`src/rtl/layer_normalizer_pkg.sv`:
```
// norm_pkg: shared state encoding and width helpers for the layer normaliser
package norm_pkg;
    typedef enum logic [1:0] {LOAD, DIV, OUT} norm_state_t;
    function automatic int ch_w(int n);
        return n > 1 ? $clog2(n) : 1;
    endfunction
    function automatic int sum_w(int n_ch, int data_w);
        return data_w + ch_w(n_ch);
    endfunction
    function automatic int q_w(int frac_w);
        return frac_w + 1;
    endfunction
endpackage

```
`src/rtl/layer_normalizer_if.sv`:
```
// layer_normalizer_if: input/output streams of the normaliser; out_argmax exists only with NORM_ARGMAX_EN
interface layer_normalizer_if #(
    parameter int DATA_W = 16,
    parameter int Q_W = 16
`ifdef NORM_ARGMAX_EN
    , parameter int CH_W = 4
`endif
);
    logic in_valid;
    logic in_ready;
    logic [DATA_W-1:0] in_data;
    logic out_valid;
    logic out_ready;
    logic [Q_W-1:0] out_data;
    logic out_last;
    logic zero_sum;
`ifdef NORM_ARGMAX_EN
    logic [CH_W-1:0] out_argmax;
`endif
    modport master (
        output in_valid, in_data, out_ready,
        input in_ready, out_valid, out_data, out_last, zero_sum
`ifdef NORM_ARGMAX_EN
        , input out_argmax
`endif
    );
    modport slave (
        input in_valid, in_data, out_ready,
        output in_ready, out_valid, out_data, out_last, zero_sum
`ifdef NORM_ARGMAX_EN
        , output out_argmax
`endif
    );
endinterface

```
`src/rtl/norm_serial_div.sv`:
```
// norm_serial_div: restoring divider, one quotient bit per cycle; caller guarantees the quotient fits Q_W bits
module norm_serial_div #(
    parameter int N_W = 31,
    parameter int D_W = 20,
    parameter int Q_W = 16
) (
    input  logic clk,
    input  logic rst,
    input  logic start,
    input  logic [N_W-1:0] dividend,
    input  logic [D_W-1:0] divisor,
    output logic busy,
    output logic done,
    output logic [Q_W-1:0] quotient
);
    localparam int C_W = $clog2(Q_W + 1);
    logic [D_W-1:0] rem;
    logic [Q_W-1:0] qr;
    logic [C_W-1:0] cnt;
    logic [D_W:0] trial;
    logic ge;
    // upper dividend bits seed the remainder: they are below the divisor when the quotient fits
    assign trial = {rem, qr[Q_W-1]};
    assign ge = trial >= {1'b0, divisor};
    assign busy = cnt != '0;
    assign done = cnt == C_W'(1);
    assign quotient = qr;
    always_ff @(posedge clk or posedge rst) begin
        if (rst) begin
            rem <= '0;
            qr <= '0;
            cnt <= '0;
        end else if (start && !busy) begin
            rem <= D_W'(dividend >> Q_W);
            qr <= dividend[Q_W-1:0];
            cnt <= C_W'(Q_W);
        end else if (busy) begin
            rem <= ge ? D_W'(trial - {1'b0, divisor}) : trial[D_W-1:0];
            qr <= {qr[Q_W-2:0], ge};
            cnt <= cnt - 1'b1;
        end
    end
endmodule

```
`src/rtl/layer_normalizer.sv`:
```
// layer_normalizer: buffers a frame of activations and streams each one divided by the frame sum
// Optional argmax reporting is enabled by defining NORM_ARGMAX_EN.
module layer_normalizer
    import norm_pkg::*;
#(
    parameter int N_CH = 10,
    parameter int DATA_W = 16,
    parameter int FRAC_W = 15
) (
    input logic clk,
    input logic rst,
    layer_normalizer_if.slave bus
);
    localparam int CH_W = ch_w(N_CH);
    localparam int SUM_W = sum_w(N_CH, DATA_W);
    localparam int Q_W = q_w(FRAC_W);
    localparam logic [CH_W-1:0] LAST = CH_W'(N_CH - 1);
    norm_state_t state, state_n;
    logic [CH_W-1:0] ch;
    logic [SUM_W-1:0] sum;
    logic [N_CH-1:0][DATA_W-1:0] frame;
    logic zero_q, skip;
    logic in_hs, out_hs, last_ch, sum_zero;
    logic div_start, div_busy, div_done;
    logic [Q_W-1:0] quot;
    assign in_hs = bus.in_valid && state == LOAD;
    assign out_hs = bus.out_ready && state == OUT;
    assign last_ch = ch == LAST;
    assign sum_zero = sum == '0;
    assign div_start = state == DIV && !div_busy && !sum_zero;
    always_ff @(posedge clk or posedge rst) begin
        if (rst) state <= LOAD;
        else state <= state_n;
    end
    // a zero-sum DIV still spends two edges (skip toggles) so output pacing stays regular
    always_comb begin
        state_n = state;
        if (in_hs && last_ch) state_n = DIV;
        if (state == DIV && (sum_zero ? skip : div_done)) state_n = OUT;
        if (out_hs) state_n = last_ch ? LOAD : DIV;
    end
    always_ff @(posedge clk or posedge rst) begin
        if (rst) begin
            ch <= '0;
            sum <= '0;
            frame <= '0;
            zero_q <= 1'b0;
            skip <= 1'b0;
        end else begin
            skip <= state == DIV && sum_zero && !skip;
            if (state == DIV && sum_zero) zero_q <= 1'b1;
            if (in_hs) begin
                frame[ch] <= bus.in_data;
                sum <= sum + SUM_W'(bus.in_data);
                ch <= last_ch ? '0 : ch + 1'b1;
            end
            if (out_hs) begin
                ch <= last_ch ? '0 : ch + 1'b1;
                if (last_ch) begin
                    sum <= '0;
                    zero_q <= 1'b0;
                end
            end
        end
    end
    norm_serial_div #(.N_W(DATA_W + FRAC_W), .D_W(SUM_W), .Q_W(Q_W)) u_div (
        .clk(clk),
        .rst(rst),
        .start(div_start),
        .dividend({frame[ch], {FRAC_W{1'b0}}}),
        .divisor(sum),
        .busy(div_busy),
        .done(div_done),
        .quotient(quot)
    );
`ifdef NORM_ARGMAX_EN
    logic [DATA_W-1:0] max_v;
    logic [CH_W-1:0] arg;
    always_ff @(posedge clk or posedge rst) begin
        if (rst) begin
            max_v <= '0;
            arg <= '0;
        end else if (in_hs && (ch == '0 || bus.in_data > max_v)) begin
            max_v <= bus.in_data;
            arg <= ch;
        end
    end
    assign bus.out_argmax = arg;
`endif
    assign bus.in_ready = state == LOAD;
    assign bus.out_valid = state == OUT;
    assign bus.out_last = state == OUT && last_ch;
    assign bus.out_data = (state == OUT && !zero_q) ? quot : '0;
    assign bus.zero_sum = zero_q;
endmodule
```
`src/flat_wrapper.sv`:
```
// flat-port wrapper written by rule: the top's interface ports become plain ports
module layer_normalizer_flat import norm_pkg::*;
#(
    parameter int N_CH = 10,
    parameter int DATA_W = 16,
    parameter int FRAC_W = 15
)
  (clk, rst, bus_in_valid, bus_in_data, bus_out_ready, bus_in_ready, bus_out_valid, bus_out_data, bus_out_last, bus_zero_sum);
  layer_normalizer_if #(.DATA_W(DATA_W)) bus_i ();
  input logic clk;
  input logic rst;
  input wire logic [$bits(bus_i.in_valid)-1:0] bus_in_valid;
  input wire logic [$bits(bus_i.in_data)-1:0] bus_in_data;
  input wire logic [$bits(bus_i.out_ready)-1:0] bus_out_ready;
  output wire logic [$bits(bus_i.in_ready)-1:0] bus_in_ready;
  output wire logic [$bits(bus_i.out_valid)-1:0] bus_out_valid;
  output wire logic [$bits(bus_i.out_data)-1:0] bus_out_data;
  output wire logic [$bits(bus_i.out_last)-1:0] bus_out_last;
  output wire logic [$bits(bus_i.zero_sum)-1:0] bus_zero_sum;
  assign bus_i.in_valid = bus_in_valid;
  assign bus_i.in_data = bus_in_data;
  assign bus_i.out_ready = bus_out_ready;
  assign bus_in_ready = bus_i.in_ready;
  assign bus_out_valid = bus_i.out_valid;
  assign bus_out_data = bus_i.out_data;
  assign bus_out_last = bus_i.out_last;
  assign bus_zero_sum = bus_i.zero_sum;
  layer_normalizer #(.N_CH(N_CH), .DATA_W(DATA_W), .FRAC_W(FRAC_W)) u_core (.clk(clk), .rst(rst), .bus(bus_i));
endmodule
```
`config.mk`:
```
export PLATFORM = ihp-sg13g2
export DESIGN_NAME = layer_normalizer_flat
export DESIGN_NICKNAME = d
export VERILOG_FILES = /design/src/rtl/layer_normalizer_pkg.sv /design/src/rtl/layer_normalizer_if.sv /design/src/rtl/norm_serial_div.sv /design/src/rtl/layer_normalizer.sv /design/src/flat_wrapper.sv
export SDC_FILE = /design/constraint.sdc
export NUM_CORES = 1
export LEC_CHECK = 0
export ABC_AREA = 1
export BUFFER_PORTS_ARGS = -buffer_cell sg13g2_buf_2
export CAP_MARGIN = 20
export CORE_MARGIN = 25
export CORE_UTILIZATION = 30
export CTS_BUF_LIST = sg13g2_buf_2 sg13g2_buf_4 sg13g2_buf_8
export CTS_CLUSTER_SIZE = 7
export DETAILED_ROUTE_END_ITERATION = 6
export SYNTH_ARGS = -nofsm -noshare
export SYNTH_HDL_FRONTEND = slang
export SYNTH_HIERARCHICAL = 1
export SYNTH_SLANG_ARGS = --single-unit
export TNS_END_PERCENT = 10
```
`constraint.sdc`:
```
create_clock -name clk -period 3.95 [get_ports clk]
set_input_delay 0.1975 -clock clk [delete_from_list [all_inputs] [get_ports clk]]
set_output_delay 0.1975 -clock clk [all_outputs]
set_load 0.02 [all_outputs]
```
# Word level (Yosys, flattened, before mapping)
# Cells that the tools add are included.
# word_totals
register_bits	229
latch_bits	0
ram_bits	0
mem_bits_ro	0
elab_cells	78
mem_count	0
# op_classes
addsub	4
multipliers	0
div_mod_pow	0
order_cmp	3
eq_ne	4
shift	0
muxes	27
bitwise	0
reduce_logical	22
# ops
cell	count
$bwmux W160	1
$mux W20	6
$mux W16	5
$bmux W16 S4	1
$demux W16 S4	1
$ge A21 B20 Y1	1
$add A20 B16 Y20	1
$logic_not A20 Y1	1
$sub A20 B20 Y20	1
$logic_and A1 B1 Y1	12
$mux W4	3
$mux W5	2
$mux W2	3
$eq A5 B1 Y1 const B	1
$lt A4 B5 Y1 const B	1
$mux W1	5
$reduce_bool A5 Y1	1
$sub A5 B1 Y5 const B	1
$add A4 B1 Y4 const B	1
$eq A4 B4 Y1 const B	1
$ge A4 B1 Y1 const B	1
$logic_not A1 Y1	4
$reduce_bool A2 Y1	2
$reduce_bool A3 Y1	1
3 further kinds	3

# Depth between registers and ports, before layout
# Gate-level depths: netlist of the first run.
# logic_depth
word_depth	6
depth_mapped	28
ltp_nobuf	28

# Cells and area by module
# The synthesis of the first run kept the hierarchy.
# by_module_without_submodules
mod	n_inst	cells_each	area_per_inst_um2	seq_area_each_um2
layer_normalizer	1	1062	16525.2	9209.9
norm_serial_div	1	397	5108.8	2008.5

# Least setup slack after synthesis of the first run
# Ideal clock, no wire load.
# synth_path
path_kind	reg2reg
startpoint	register u_core.sum[0]
endpoint	register u_core.u_div.rem[19]
setup_time_ns	0.117
arrival_ns	1.957
slack_ns	1.876
stages_incl_launch_ff	28
n_path_buf	1
period_less_slack_ns	2.074
path_cell_list	dfrbpq_1 -> inv_2 -> nor2_2 -> o21ai_1 -> nand2_1 -> nand2_2 -> nand2_2 -> nand3_1 -> nand3_1 -> nand2_2 -> nand3_1 -> nand2_2 -> nand3_1 -> nand2_2 -> nand2_2 -> nand2_2 -> nand3_1 -> nand2_2 -> nand3_1 -> nand2_2 -> nand3_1 -> nand2_2 -> nand2_2 -> nand2_2 -> buf_8 -> nand3_1 -> a21oi_1 -> nand2b_1
# synth_via
elab_chain_cells	5
word_cells_on_any_way	10
cone_classes	1 x add/sub; 1 x order compare; 3 x mux; 5 x reduce/logical
# synth_rtl
item	line	text
start: declaration	layer_normalizer.sv:20	logic [SUM_W-1:0] sum;
start signal: assignment	layer_normalizer.sv:54	sum <= sum + SUM_W'(bus.in_data);
branches (longest 5 deep; another with $sub A20 B20 Y20)	-	
end signal: assignment	norm_serial_div.sv:34	rem <= D_W'(dividend >> Q_W);
end signal: assignment	norm_serial_div.sv:38	rem <= ge ? D_W'(trial - {1'b0, divisor}) : trial[D_W-1:0];
end: declaration	norm_serial_div.sv:17	logic [D_W-1:0] rem;
# Several ways; the timed one is not identified. The select of a mux whose other input is x is not followed.
# A chain may end at the register's enable or synchronous reset.

# Worst setup path after layout of the first run
# layout_path
startpoint	register u_core.u_div.qr[15] (netlist: u_core/u_div/quotient[15])
endpoint	register u_core.u_div.rem[8]
# layout_via
elab_chain_cells	4
word_cells_on_any_way	5
cone_classes	1 x add/sub; 1 x order compare; 3 x mux
# layout_rtl
item	line	text
start: declaration	norm_serial_div.sv:18	logic [Q_W-1:0] qr;
start signal: assignment	norm_serial_div.sv:35	qr <= dividend[Q_W-1:0];
start signal: assignment	norm_serial_div.sv:39	qr <= {qr[Q_W-2:0], ge};
$sub A20 B20 Y20 / $ge A21 B20 Y1 (equally long branches)	norm_serial_div.sv:38, norm_serial_div.sv:24	
$mux W20 *	norm_serial_div.sv:38	
$mux W20 *	norm_serial_div.sv:37	end else if (busy) begin
$mux W20 *	norm_serial_div.sv:33	end else if (start && !busy) begin
# Mark *: on every way between the ends. The rest lies on a longest branch, timed or not. The select of a mux whose other input is x is not followed.

==> run_results.csv, run 1 <==
group,metric,value,unit
routing,drc,0,
min_path,whs_endpoint,"u_core/sum[11]",
die,ios,40,
clock_network,h-tree-depth,3,
placement,dp.cells,1573,
sta,layout_worst_path_cycle_share,71.5,%
synthesis,ys_ff_latch,229,
synthesis,yosysMostFrequentCell,"nand2_1",
die,die-area,101000,um2
setup_path,r2r_cells,29,
routing,drtPass1Iterations,4,
power_and_ir_drop,power.density,403,nW/um2
routing,ant_nets,0,
clock_network,cts_hold_buf,0,
min_path,worstHoldStart,"bus_out_ready",
placement,portBuffers,39,
die,die_y,319,um
routing,metal2_length,23500,um
clock_network,cts.clk_slew.worst_paths,0.03,ns
synthesis,avgSynthCellArea,14.8,um2
setup_path,r2r_slack,1.13,ns
synthesis,synth.cell_area,21600,um2
sta,setup_violations,0,
placement,gp_congestion,0.498,
setup_path,r2r_start,"u_core/u_div/quotient[15]",
routing,vias,10500,
synthesis,yosys_warnings,5,
clock_network,clk_latency,0.29,ns
die,coreArea,70900,um2
clock_network,cts-root-buf,"buf_8",
synthesis,yosysSeqAreaShare,51.9,%
sta,slew_viol_final,0,
setup_path,critPathMaxFanout,8,
routing,wl_metal3,20900,um
cells_and_area,syn_to_final_growth,9.17,%
setup_path,critical_path_class,"register to register",
cells_and_area,stdcell_area,23600,um2
routing,drt_iter0_markers,555,
sta,tightest_slew,0.483,ns
setup_path,cp_common_cell,"nand2_2",
setup_path,worstSetupStartpointType,"register",
sta,hold_violations,0,
sta,rsz0062_at_grt,"false",
die,fp-row-count,70,
placement,place_area,22500,um2
setup_path,regToRegEndpoint,"u_core/u_div/rem[8]",
power_and_ir_drop,p_leak,3050,nW
global_routing,grt_pass1_wl,70800,um
cells_and_area,drive_above_1_share,7.89,%
routing,wl_per_cell,28.3,um
cells_and_area,fin_cells,1623,
global_routing,grt_max_degree,9,
setup_path,arrival,2.99,ns
synthesis,synth_common_cells,"nand2_1 (378), dfrbpq_1 (229), o21ai_1 (183)",
status,status,"complete, no violations",
synthesis,synthCells,1459,
placement,hpwlAfterDp,34800,um
sta,relSlewSlack,80.7,%
synthesis,yosysUniqueCellTypes,31,
clock_network,numClockSinks,229,
sta,drv_fanout,0,
clock_network,ctsResizeCount,0,
clock_network,cts_setup_buffers,0,
sta,tns,0,ns
clock_network,cts_made_buffers,42,
routing,drt_wl_total,45900,um
synthesis,synthFlopType,"dfrbpq_1",
synthesis,synth_area_leaders,"dfrbpq_1 (52%), nand2_1 (13%), o21ai_1 (7.7%)",
setup_path,cp_slowest_cell,"dfrbpq_1",
power_and_ir_drop,ir_drop,8.74,mV
sta,layout_min_cycle_time,2.82,ns
min_path,min_path_type,"input port to register",
clock_network,clockBufferDepth,3,
sta,final.setup_skew,0.0134,ns
setup_path,cp.required,4.12,ns
die,taps,0,
global_routing,grt_pass1_vias,10400,
setup_path,worstSetupEndpointType,"register",
sta,fmax,354,MHz
cells_and_area,antenna_cells,0,
routing,via_per_inst,6.48,
global_routing,grt.overflow.total,0,
min_path,hold_depth,2,
global_routing,track_usage,5.80,%
routing,metal4WireLength,1510,um
global_routing,antenna_found_initial,0,
die,initial_core_util,30.5,%
run,maxCapViolations,0,
cells_and_area,nets,1637,
clock_network,cts_tree,"done",
synthesis,synth_top_area_share,51.9,%
synthesis,synth_top_cell_by_area,"dfrbpq_1",
die,die_x,319,um
setup_path,max_stage_delay,0.24,ns
routing by layer:
layer   GRT usage [%]  vias up  share of wire, %
Metal3           9.55      218                45
Metal5              0        -             0.015
Metal1              -     5315                 -
Metal2           14.0     4972                51
Metal4         0.0540        4               3.3
cell families (layout without fill, tap and decap cells):
logic type | count (synthesis) | after routing | synth area share [%]
AO/OA/AOI/OAI | 358 | 358 | 16.1
XOR/XNOR | 32 | 32 | 2.15
buffers and inverters | 189 | 339 | 5.90
flip-flops | 229 | 229 | 51.9
other | 1 | 15 | 0.0335
AND/OR/NAND/NOR | 650 | 650 | 23.9
stage by stage:
stage / hold slack [ns] / power [mW] / util (%) / setup slack (ns)
floorplan: 0.232 / 7.16 / - / 0.354
global placement: 0.249 / 7.89 / 31.7 / 1.22
detailed placement: 0.249 / 7.96 / 31.7 / 1.20
CTS: 0.117 / 9.51 / 33.3 / 1.19
global route: 0.111 / 10.1 / 33.3 / 0.870
finish: 0.145 / 9.52 / 33.3 / 1.13
layout by cell type (no fill, tap or decap), types with 4 or more instances in the layout:
cell	synthesis	routed
nand3_1	69	69
inv_1	97	97
nand2_2	31	31
buf_2	2	39
tielo	1	15
nor2b_1	33	33
a221oi_1	15	15
and3_1	4	4
nand4_1	4	4
a21o_1	10	10
xor2_1	11	11
nand2b_1	41	41
nand2_1	378	378
o21ai_1	183	183
dfrbpq_1	229	229
xnor2_1	21	21
nor2_1	71	71
nor3_1	7	7
a22oi_1	71	71
buf_1	82	150
a21oi_1	79	79
buf_8	4	49
worst max-delay path: cells and delay by family, from the launching register on:
family / cells / cell delay, ns
AO/OA/AOI/OAI: 1 / 0.15
buffers and inverters: 3 / 0.59
flip-flops: 1 / 0.24
AND/OR/NAND/NOR: 25 / 1.76
where the power goes:
group          total, mW  internal (mW)  switching, mW
logic               3.00           1.16           1.83
clock network       1.55          0.913          0.639
registers           4.97           4.52          0.450
total               9.52           6.60           2.92
state kept, by name (all words and copies together), names as in the netlist:
signal,flops
u_core/frame,160
u_core/u_div/quotient,16
u_core/u_div/rem,20
u_core/state,2
u_core/u_div/cnt,5
u_core/skip,1
u_core/bus.zero_sum,1
u_core/sum,20
u_core/ch,4
area by class of cell:
type	instances	area, um2
clock inverter	1	7.26
multi-input combinational	1040	9140
tie	15	109
inverter	100	553
clock buffer	49	1160
fill	4668	47200
sequential	229	11200
timing repair buffer	189	1440
worst max path at each step:
stage / to / depth (start not counted) / from / slack, ns
CTS: u_core/u_div/rem[8] / 29 / u_core/u_div/quotient[15] / 1.19
finish: u_core/u_div/rem[8] / 29 / u_core/u_div/quotient[15] / 1.13
floorplan: u_core/bus.zero_sum / 1 / rst / 0.35
detailed placement: u_core/u_div/rem[8] / 29 / u_core/u_div/quotient[15] / 1.20
global placement: u_core/u_div/rem[8] / 30 / u_core/sum[0] / 1.22
global route: u_core/u_div/rem[8] / 29 / u_core/u_div/quotient[15] / 0.87
Power figures use the tool's default switching activity.
==> inputs of run 2 (changes only) <==
- ABC_AREA: 1 -> 0
- clock period: 3.95 -> 2.4 ns (I/O delays scaled with it)
==> run 2 against run 1 <==
Against the previous run: sequential power increased by 20%; cell area increased by 8.6%; total power increased by 13%; die area increased by 8.2%; wire length increased by 0.45%; combinational power decreased by 26%; count of clock-buffer cells in the layout unchanged; first-iteration DRC count decreased by 0.36%; hold slack got worse by 0.12 ns; core utilization decreased by 0.67 points; synthesized area increased by 9.7%; setup slack got worse by 0.91 ns; critical path type unchanged; critical endpoint is now u_core/u_div/rem[9]; largest power group unchanged.
==> run_results.csv, run 2 <==
group,metric,value,unit
clock_network,ctsResizeCount,0,
die,fp-row-count,74,
global_routing,grt_use_metal4,0.0496,%
setup_path,critPathTopFamily,"compound AO/OA/AOI/OAI gates",
synthesis,avgSynthCellArea,16.8,um2
sta,final.setup_skew,0.0114,ns
sta,whs,0.0283,ns
synthesis,synth.cell_area,23700,um2
clock_network,cts_tree,"done",
cells_and_area,layout_common_cells,"dfrbpq_1 (229), buf_1 (175), mux2_1 (173)",
synthesis,synthFlopType,"dfrbpq_1",
clock_network,clk_latency,0.29,ns
setup_path,critical_path_class,"register to register",
global_routing,grt_pass1_vias,10700,
global_routing,grt_max_degree,9,
setup_path,cp.required,2.56,ns
clock_network,cts-root-buf,"buf_8",
synthesis,yosysMostFrequentCell,"dfrbpq_1",
global_routing,grt.overflow.total,0,
routing,metal2_length,24100,um
placement,gp_congestion,0.488,
synthesis,yosysUniqueCellTypes,39,
synthesis,yosysSeqAreaShare,47.3,%
die,die_y,331,um
global_routing,grt.busiest_layer,"Metal2",
clock_network,cts_made_buffers,42,
run,maxCapViolations,0,
global_routing,grt_pass1_wl,72400,um
sta,relSlewSlack,80.0,%
status,status,"complete, no violations",
setup_path,arrival,2.34,ns
routing,ant_nets,0,
cells_and_area,antenna_cells,0,
synthesis,yosys_warnings,5,
sta,slew_viol_final,0,
setup_path,critPathMaxFanout,8,
die,coreArea,78500,um2
die,die-area,110000,um2
global_routing,track_usage,5.38,%
setup_path,max_stage_delay,0.26,ns
routing,via_per_inst,6.68,
die,taps,0,
sta,layout_min_cycle_time,2.18,ns
sta,hold_violations,0,
placement,portBuffers,39,
synthesis,synth_common_cells,"dfrbpq_1 (229), mux2_1 (173), nand2_1 (129)",
cells_and_area,largest_reg_flops,160,
power_and_ir_drop,p_leak,3430,nW
cells_and_area,regMostFlops,"u_core/frame",
sta,layout_worst_path_cycle_share,91.0,%
cells_and_area,final_common_cell,"dfrbpq_1",
cells_and_area,final-seq-area,11200,um2
cells_and_area,syn_to_final_growth,8.04,%
power_and_ir_drop,power.density,418,nW/um2
min_path,min_path_type,"input port to register",
sta,tns,0,ns
sta,tightest_slew,0.501,ns
routing,drtPass1Iterations,4,
cells_and_area,fillers,5054,
global_routing,use_metal3,8.79,%
sta,drv_fanout,0,
synthesis,synth_area_leaders,"dfrbpq_1 (47%), mux2_1 (13%), o21ai_1 (4.3%)",
routing,drc,0,
setup_path,path_buf_inv,1,
setup_path,cp_cell_sequence,"nor2b_1, a221oi_1, o21ai_1, nand2_2, a221oi_1, nor4_2, o21ai_1, a22oi_1, a21oi_2, buf_1, mux2_1, nor2_1",
setup_path,worstSetupStartpointType,"register",
cells_and_area,nets,1591,
synthesis,synth_top_cell_by_area,"dfrbpq_1",
clock_network,numClockSinks,229,
power_and_ir_drop,ir_drop,12.8,mV
setup_path,cp_slowest_cell,"dfrbpq_1",
synthesis,synthCells,1413,
die,initial_core_util,30.2,%
routing,drt_iter0_markers,553,
synthesis,synth_top_area_share,47.3,%
setup_path,worstSetupEndpointType,"register",
clock_network,h-tree-depth,3,
cells_and_area,multi_input_comb_area,11200,um2
synthesis,ys_ff_latch,229,
routing,drt_wl_total,46100,um
routing,vias,10500,
cells_and_area,reg.largest.list,"u_core/frame x160, u_core/sum x20, u_core/u_div/rem x20",
sta,setup_violations,0,
cells_and_area,drive_above_1_share,7.35,%
routing,metal4WireLength,1330,um
placement,hpwlAfterDp,36000,um
clock_network,cts_setup_buffers,0,
routing,wl_metal3,20700,um
global_routing,antenna_found_initial,0,
die,die_x,331,um
sta,rsz0062_at_grt,"false",
clock_network,cts.clk_slew.worst_paths,0.03,ns
die,ios,40,
sta,fmax,458,MHz
clock_network,clockBufferDepth,3,
routing,wl_per_cell,29.2,um
clock_network,cts_hold_buf,0,
global_routing,gr-usage-metal2,13.1,%
[run 2: changes by cell type in the layout (fill, tap and decap cells not counted), moves of 13 or more]
cell / change
nor2b_1: +16
and2_1: +28
mux2_1: +173
o21ai_1: -71
nand2_2: -29
nand2_1: -249
nor4_1: +15
buf_1: +25
nand2b_1: +19
xnor2_1: +13
nand4_1: +16
inv_1: -56
nor3_1: +15
nor2_1: +18
[run 2: area by class of cell]
type / count / share of cell area, %
tie: 15 / 0.424
sequential: 229 / 43.7
inverter: 40 / 0.856
clock inverter: 2 / 0.0424
timing repair buffer: 227 / 6.90
multi-input combinational: 1016 / 43.5
clock buffer: 49 / 4.51
[run 2: power by group]
group | total [mW] | switching, mW | internal [mW]
clock | 2.54 | 1.03 | 1.50
sequential | 5.95 | 0.275 | 5.68
combinational | 2.23 | 1.30 | 0.927
[run 2: logic make-up (layout without fill, tap and decap cells)]
logic type	after synthesis	in the layout	share of synthesized area, %
other	1	15	0.0306
AND/OR/NAND/NOR	527	527	19.6
multiplexers	174	174	13.3
buffers and inverters	167	318	5.68
AO/OA/AOI/OAI	265	265	11.0
XOR/XNOR	50	50	3.06
flip-flops	229	229	47.3
[run 2: metal layers]
layer / up-vias / part of all wire [%]
Metal1: 5389 / -
Metal2: 4905 / 52
Metal3: 247 / 45
Metal4: 2 / 2.9
Metal5: - / 0.017
[run 2: final timing paths]
kind                          startpoint             endpoint  slack [ns]  cells past startpoint
min reg2reg                  u_core/skip          u_core/skip        0.26                      1
max                        u_core/sum[1]  u_core/u_div/rem[9]        0.22                     12
max in group asynchronous            rst     u_core/frame[58]        1.42                      6
min                        bus_out_ready      u_core/state[1]        0.03                      2
min in group asynchronous            rst    u_core/frame[147]        0.12                      2
max reg2reg                u_core/sum[1]  u_core/u_div/rem[9]        0.22                     12
[run 2: stage by stage]
stage               power, mW  instance area, um2  setup slack [ns]  cells  util [%]
detailed placement       8.20               24500             0.229   1527      31.2
CTS                      10.7               25700             0.226   1578      32.7
global placement         8.14               24500             0.318   1527      31.2
finish                   10.7               25700             0.216   1578      32.7
floorplan                7.78               23800             0.451   1427         -
global route             11.2               25700            0.0358   1578      32.7
==> inputs of run 3 (changes only) <==
- RECOVER_POWER: not set -> 100
- clock period: 2.4 -> 1.8 ns (I/O delays scaled with it)
==> run 3 against run 2 <==
Against the previous run: the flow now finishes with violations (negative setup slack); wire length grew 5.5%; cell area grew 4.3%; via count grew 4.2%; sequential cell count is the same; maximum frequency grew 8.3%; combinational power grew 66%; total power grew 40%; critical path depth grew 3; non-clock buffer count grew 114; clock power grew 34%; core utilization grew 1.4 points; setup slack lost 0.43 ns; largest cell class is now multi-input combinational cells.
==> run_results.csv, run 3 (synthesis gave the netlist of run 2 again) <==
group,metric,value,unit
status,status,"complete, but fails checks",
status,violations,"negative setup slack",
routing,drc,0,
die,die_y,331,um
sta,tightest_slew,0.480,ns
setup_path,cp_slowest_cell,"dfrbpq_1",
sta,hold_violations,0,
cells_and_area,final_common_cell,"buf_1",
global_routing,antenna_found_initial,0,
sta,layout_worst_path_cycle_share,112,%
clock_network,numClockSinks,229,
global_routing,grt_pass1_vias,11100,
setup_path,worstSetupStartpointType,"register",
die,die-area,110000,um2
setup_path,r2r_slack,-0.22,ns
global_routing,grt_max_degree,9,
global_routing,track_usage,5.69,%
sta,setup_slack,-0.217,ns
global_routing,gr-usage-metal2,14.4,%
run,maxCapViolations,0,
clock_network,clockBufferDepth,3,
die,taps,0,
die,ios,40,
power_and_ir_drop,p_leak,3370,nW
die,die_x,331,um
power_and_ir_drop,power,15.0,mW
sta,layout_min_cycle_time,2.02,ns
clock_network,h-tree-depth,3,
power_and_ir_drop,internal-power,11.3,mW
global_routing,grt_pass1_wl,76300,um
cells_and_area,layout_common_cells,"buf_1 (279), dfrbpq_1 (229), mux2_1 (173)",
setup_path,cp_cell_sequence,"nand2b_2, a221oi_1, o21ai_1, nand2_2, a221oi_1, nor4_2, o21ai_1, buf_1, a21oi_2, a21oi_2, buf_2, buf_8, buf_8, or4_1, nand3_1",
routing,vias,11000,
cells_and_area,regMostFlops,"u_core/frame",
placement,dp.cells,1606,
cells_and_area,antenna_cells,0,
setup_path,cp.required,1.97,ns
routing,drtPass1Iterations,5,
clock_network,clk_latency,0.29,ns
routing,drt_wl_total,48700,um
setup_path,critical_path_class,"register to register",
clock_network,cts_made_buffers,42,
cells_and_area,utilization,34.1,%
routing,ant_nets,0,
power_and_ir_drop,seq_power_share,52.6,%
routing,drt_iter0_markers,620,
routing,via_per_inst,6.50,
sta,relSlewSlack,80.8,%
cells_and_area,drive_above_1_share,8.04,%
placement,gp_congestion,0.497,
setup_path,max_stage_delay,0.18,ns
global_routing,use_metal3,8.84,%
power_and_ir_drop,p_switching,3.73,mW
sta,rsz0062_at_grt,"true",
power_and_ir_drop,clockPowerShare,22.8,%
placement,hpwlAfterDp,37800,um
power_and_ir_drop,ir_drop,7.47,mV
power_and_ir_drop,p_comb_share,24.7,%
power_and_ir_drop,power.share.switching,24.8,%
global_routing,grt.overflow.total,0,
setup_path,arrival,2.19,ns
power_and_ir_drop,power.density,560,nW/um2
min_path,min_path_type,"input port to register",
die,coreArea,78500,um2
sta,drv_fanout,0,
setup_path,critPathMaxFanout,7,
cells_and_area,largest_reg_flops,160,
cells_and_area,reg.largest.list,"u_core/frame x160, u_core/sum x20, u_core/u_div/rem x20",
die,fp-row-count,74,
sta,final.setup_skew,0.0163,ns
cells_and_area,fin_cells,1691,
routing,wl_per_cell,28.8,um
clock_network,cts-root-buf,"buf_8",
setup_path,worstSetupEndpointType,"register",
cells_and_area,syn_to_final_growth,12.7,%
placement,portBuffers,39,
sta,slew_viol_final,0,
sta,setup_violations,29,
clock_network,cts_tree,"done",
clock_network,cts.clk_slew.worst_paths,0.03,ns
global_routing,grt.busiest_layer,"Metal2",
cells_and_area,nets,1705,
die,initial_core_util,30.2,%
global_routing,grt_use_metal4,0.0954,%
sta,fmax,496,MHz
-- run 3: final cells by class --
type / count / area, um2
clock buffers: 49 / 1160
clock inverters: 1 / 7.26
fillers: 5046 / 51800
inverters: 40 / 218
multi-input cells: 1016 / 11200
flip-flops and latches: 229 / 11200
tie cells: 15 / 109
repair buffers: 341 / 2820
-- run 3: routing by layer --
layer,vias to the layer above,routed length (um)
Metal3,273,21000
Metal1,5636,-
Metal5,-,14
Metal2,5077,25900
Metal4,5,1740
-- run 3: power by group through the flow --
stage,clock (mW),sequential (mW),combinational (mW)
2_1_floorplan,0,7.83,2.53
3_3_place_gp,0,7.94,3.20
3_5_place_dp,0,7.94,3.29
4_1_cts,3.44,7.88,3.48
5_1_grt,3.65,7.93,4.04
6_report,3.41,7.88,3.70
-- run 3: critical path: cells and delay by family, from the launching register on --
kind,cells,cell delay [ns]
compound gates,6,0.76
simple gates,5,0.59
flops,1,0.18
buf+inv,4,0.35
-- run 3: repair_timing --
action                     in CTS  in global routing
hold endpoints to repair        1                  0
pin swaps                      26                 13
setup endpoints to repair      23                 51
gates cloned                    0                  0
gates resized for setup        14                 24
hold buffers                    1                  0
setup buffers                  25                 11
-- run 3: final timing paths --
| kind | from | to | depth (start not counted) |
|---|---|---|---|
| hold reg to reg | u_core/skip | u_core/skip | 1 |
| setup / recovery | u_core/sum[1] | u_core/u_div/rem[14] | 15 |
| setup reg to reg | u_core/sum[1] | u_core/u_div/rem[14] | 15 |
| min in group asynchronous | rst | u_core/frame[128] | 2 |
| max in group asynchronous | rst | u_core/frame[22] | 5 |
| hold / removal | bus_in_data[2] | u_core/frame[66] | 2 |
-- run 3: stage by stage --
step | setup slack [ns] | cell area [um2] | TNS, ns | hold slack (ns)
6_report | -0.217 | 26800 | -3.48 | 0.0527
5_1_grt | -0.329 | 26800 | -11.92 | 0.0315
4_1_cts | -0.134 | 26600 | -2.26 | 0.0407
3_5_place_dp | -0.167 | 25200 | -1.95 | 0.252
3_3_place_gp | -0.0961 | 25200 | -0.780 | 0.246
2_1_floorplan | -0.123 | 23900 | -1.60 | 0.164
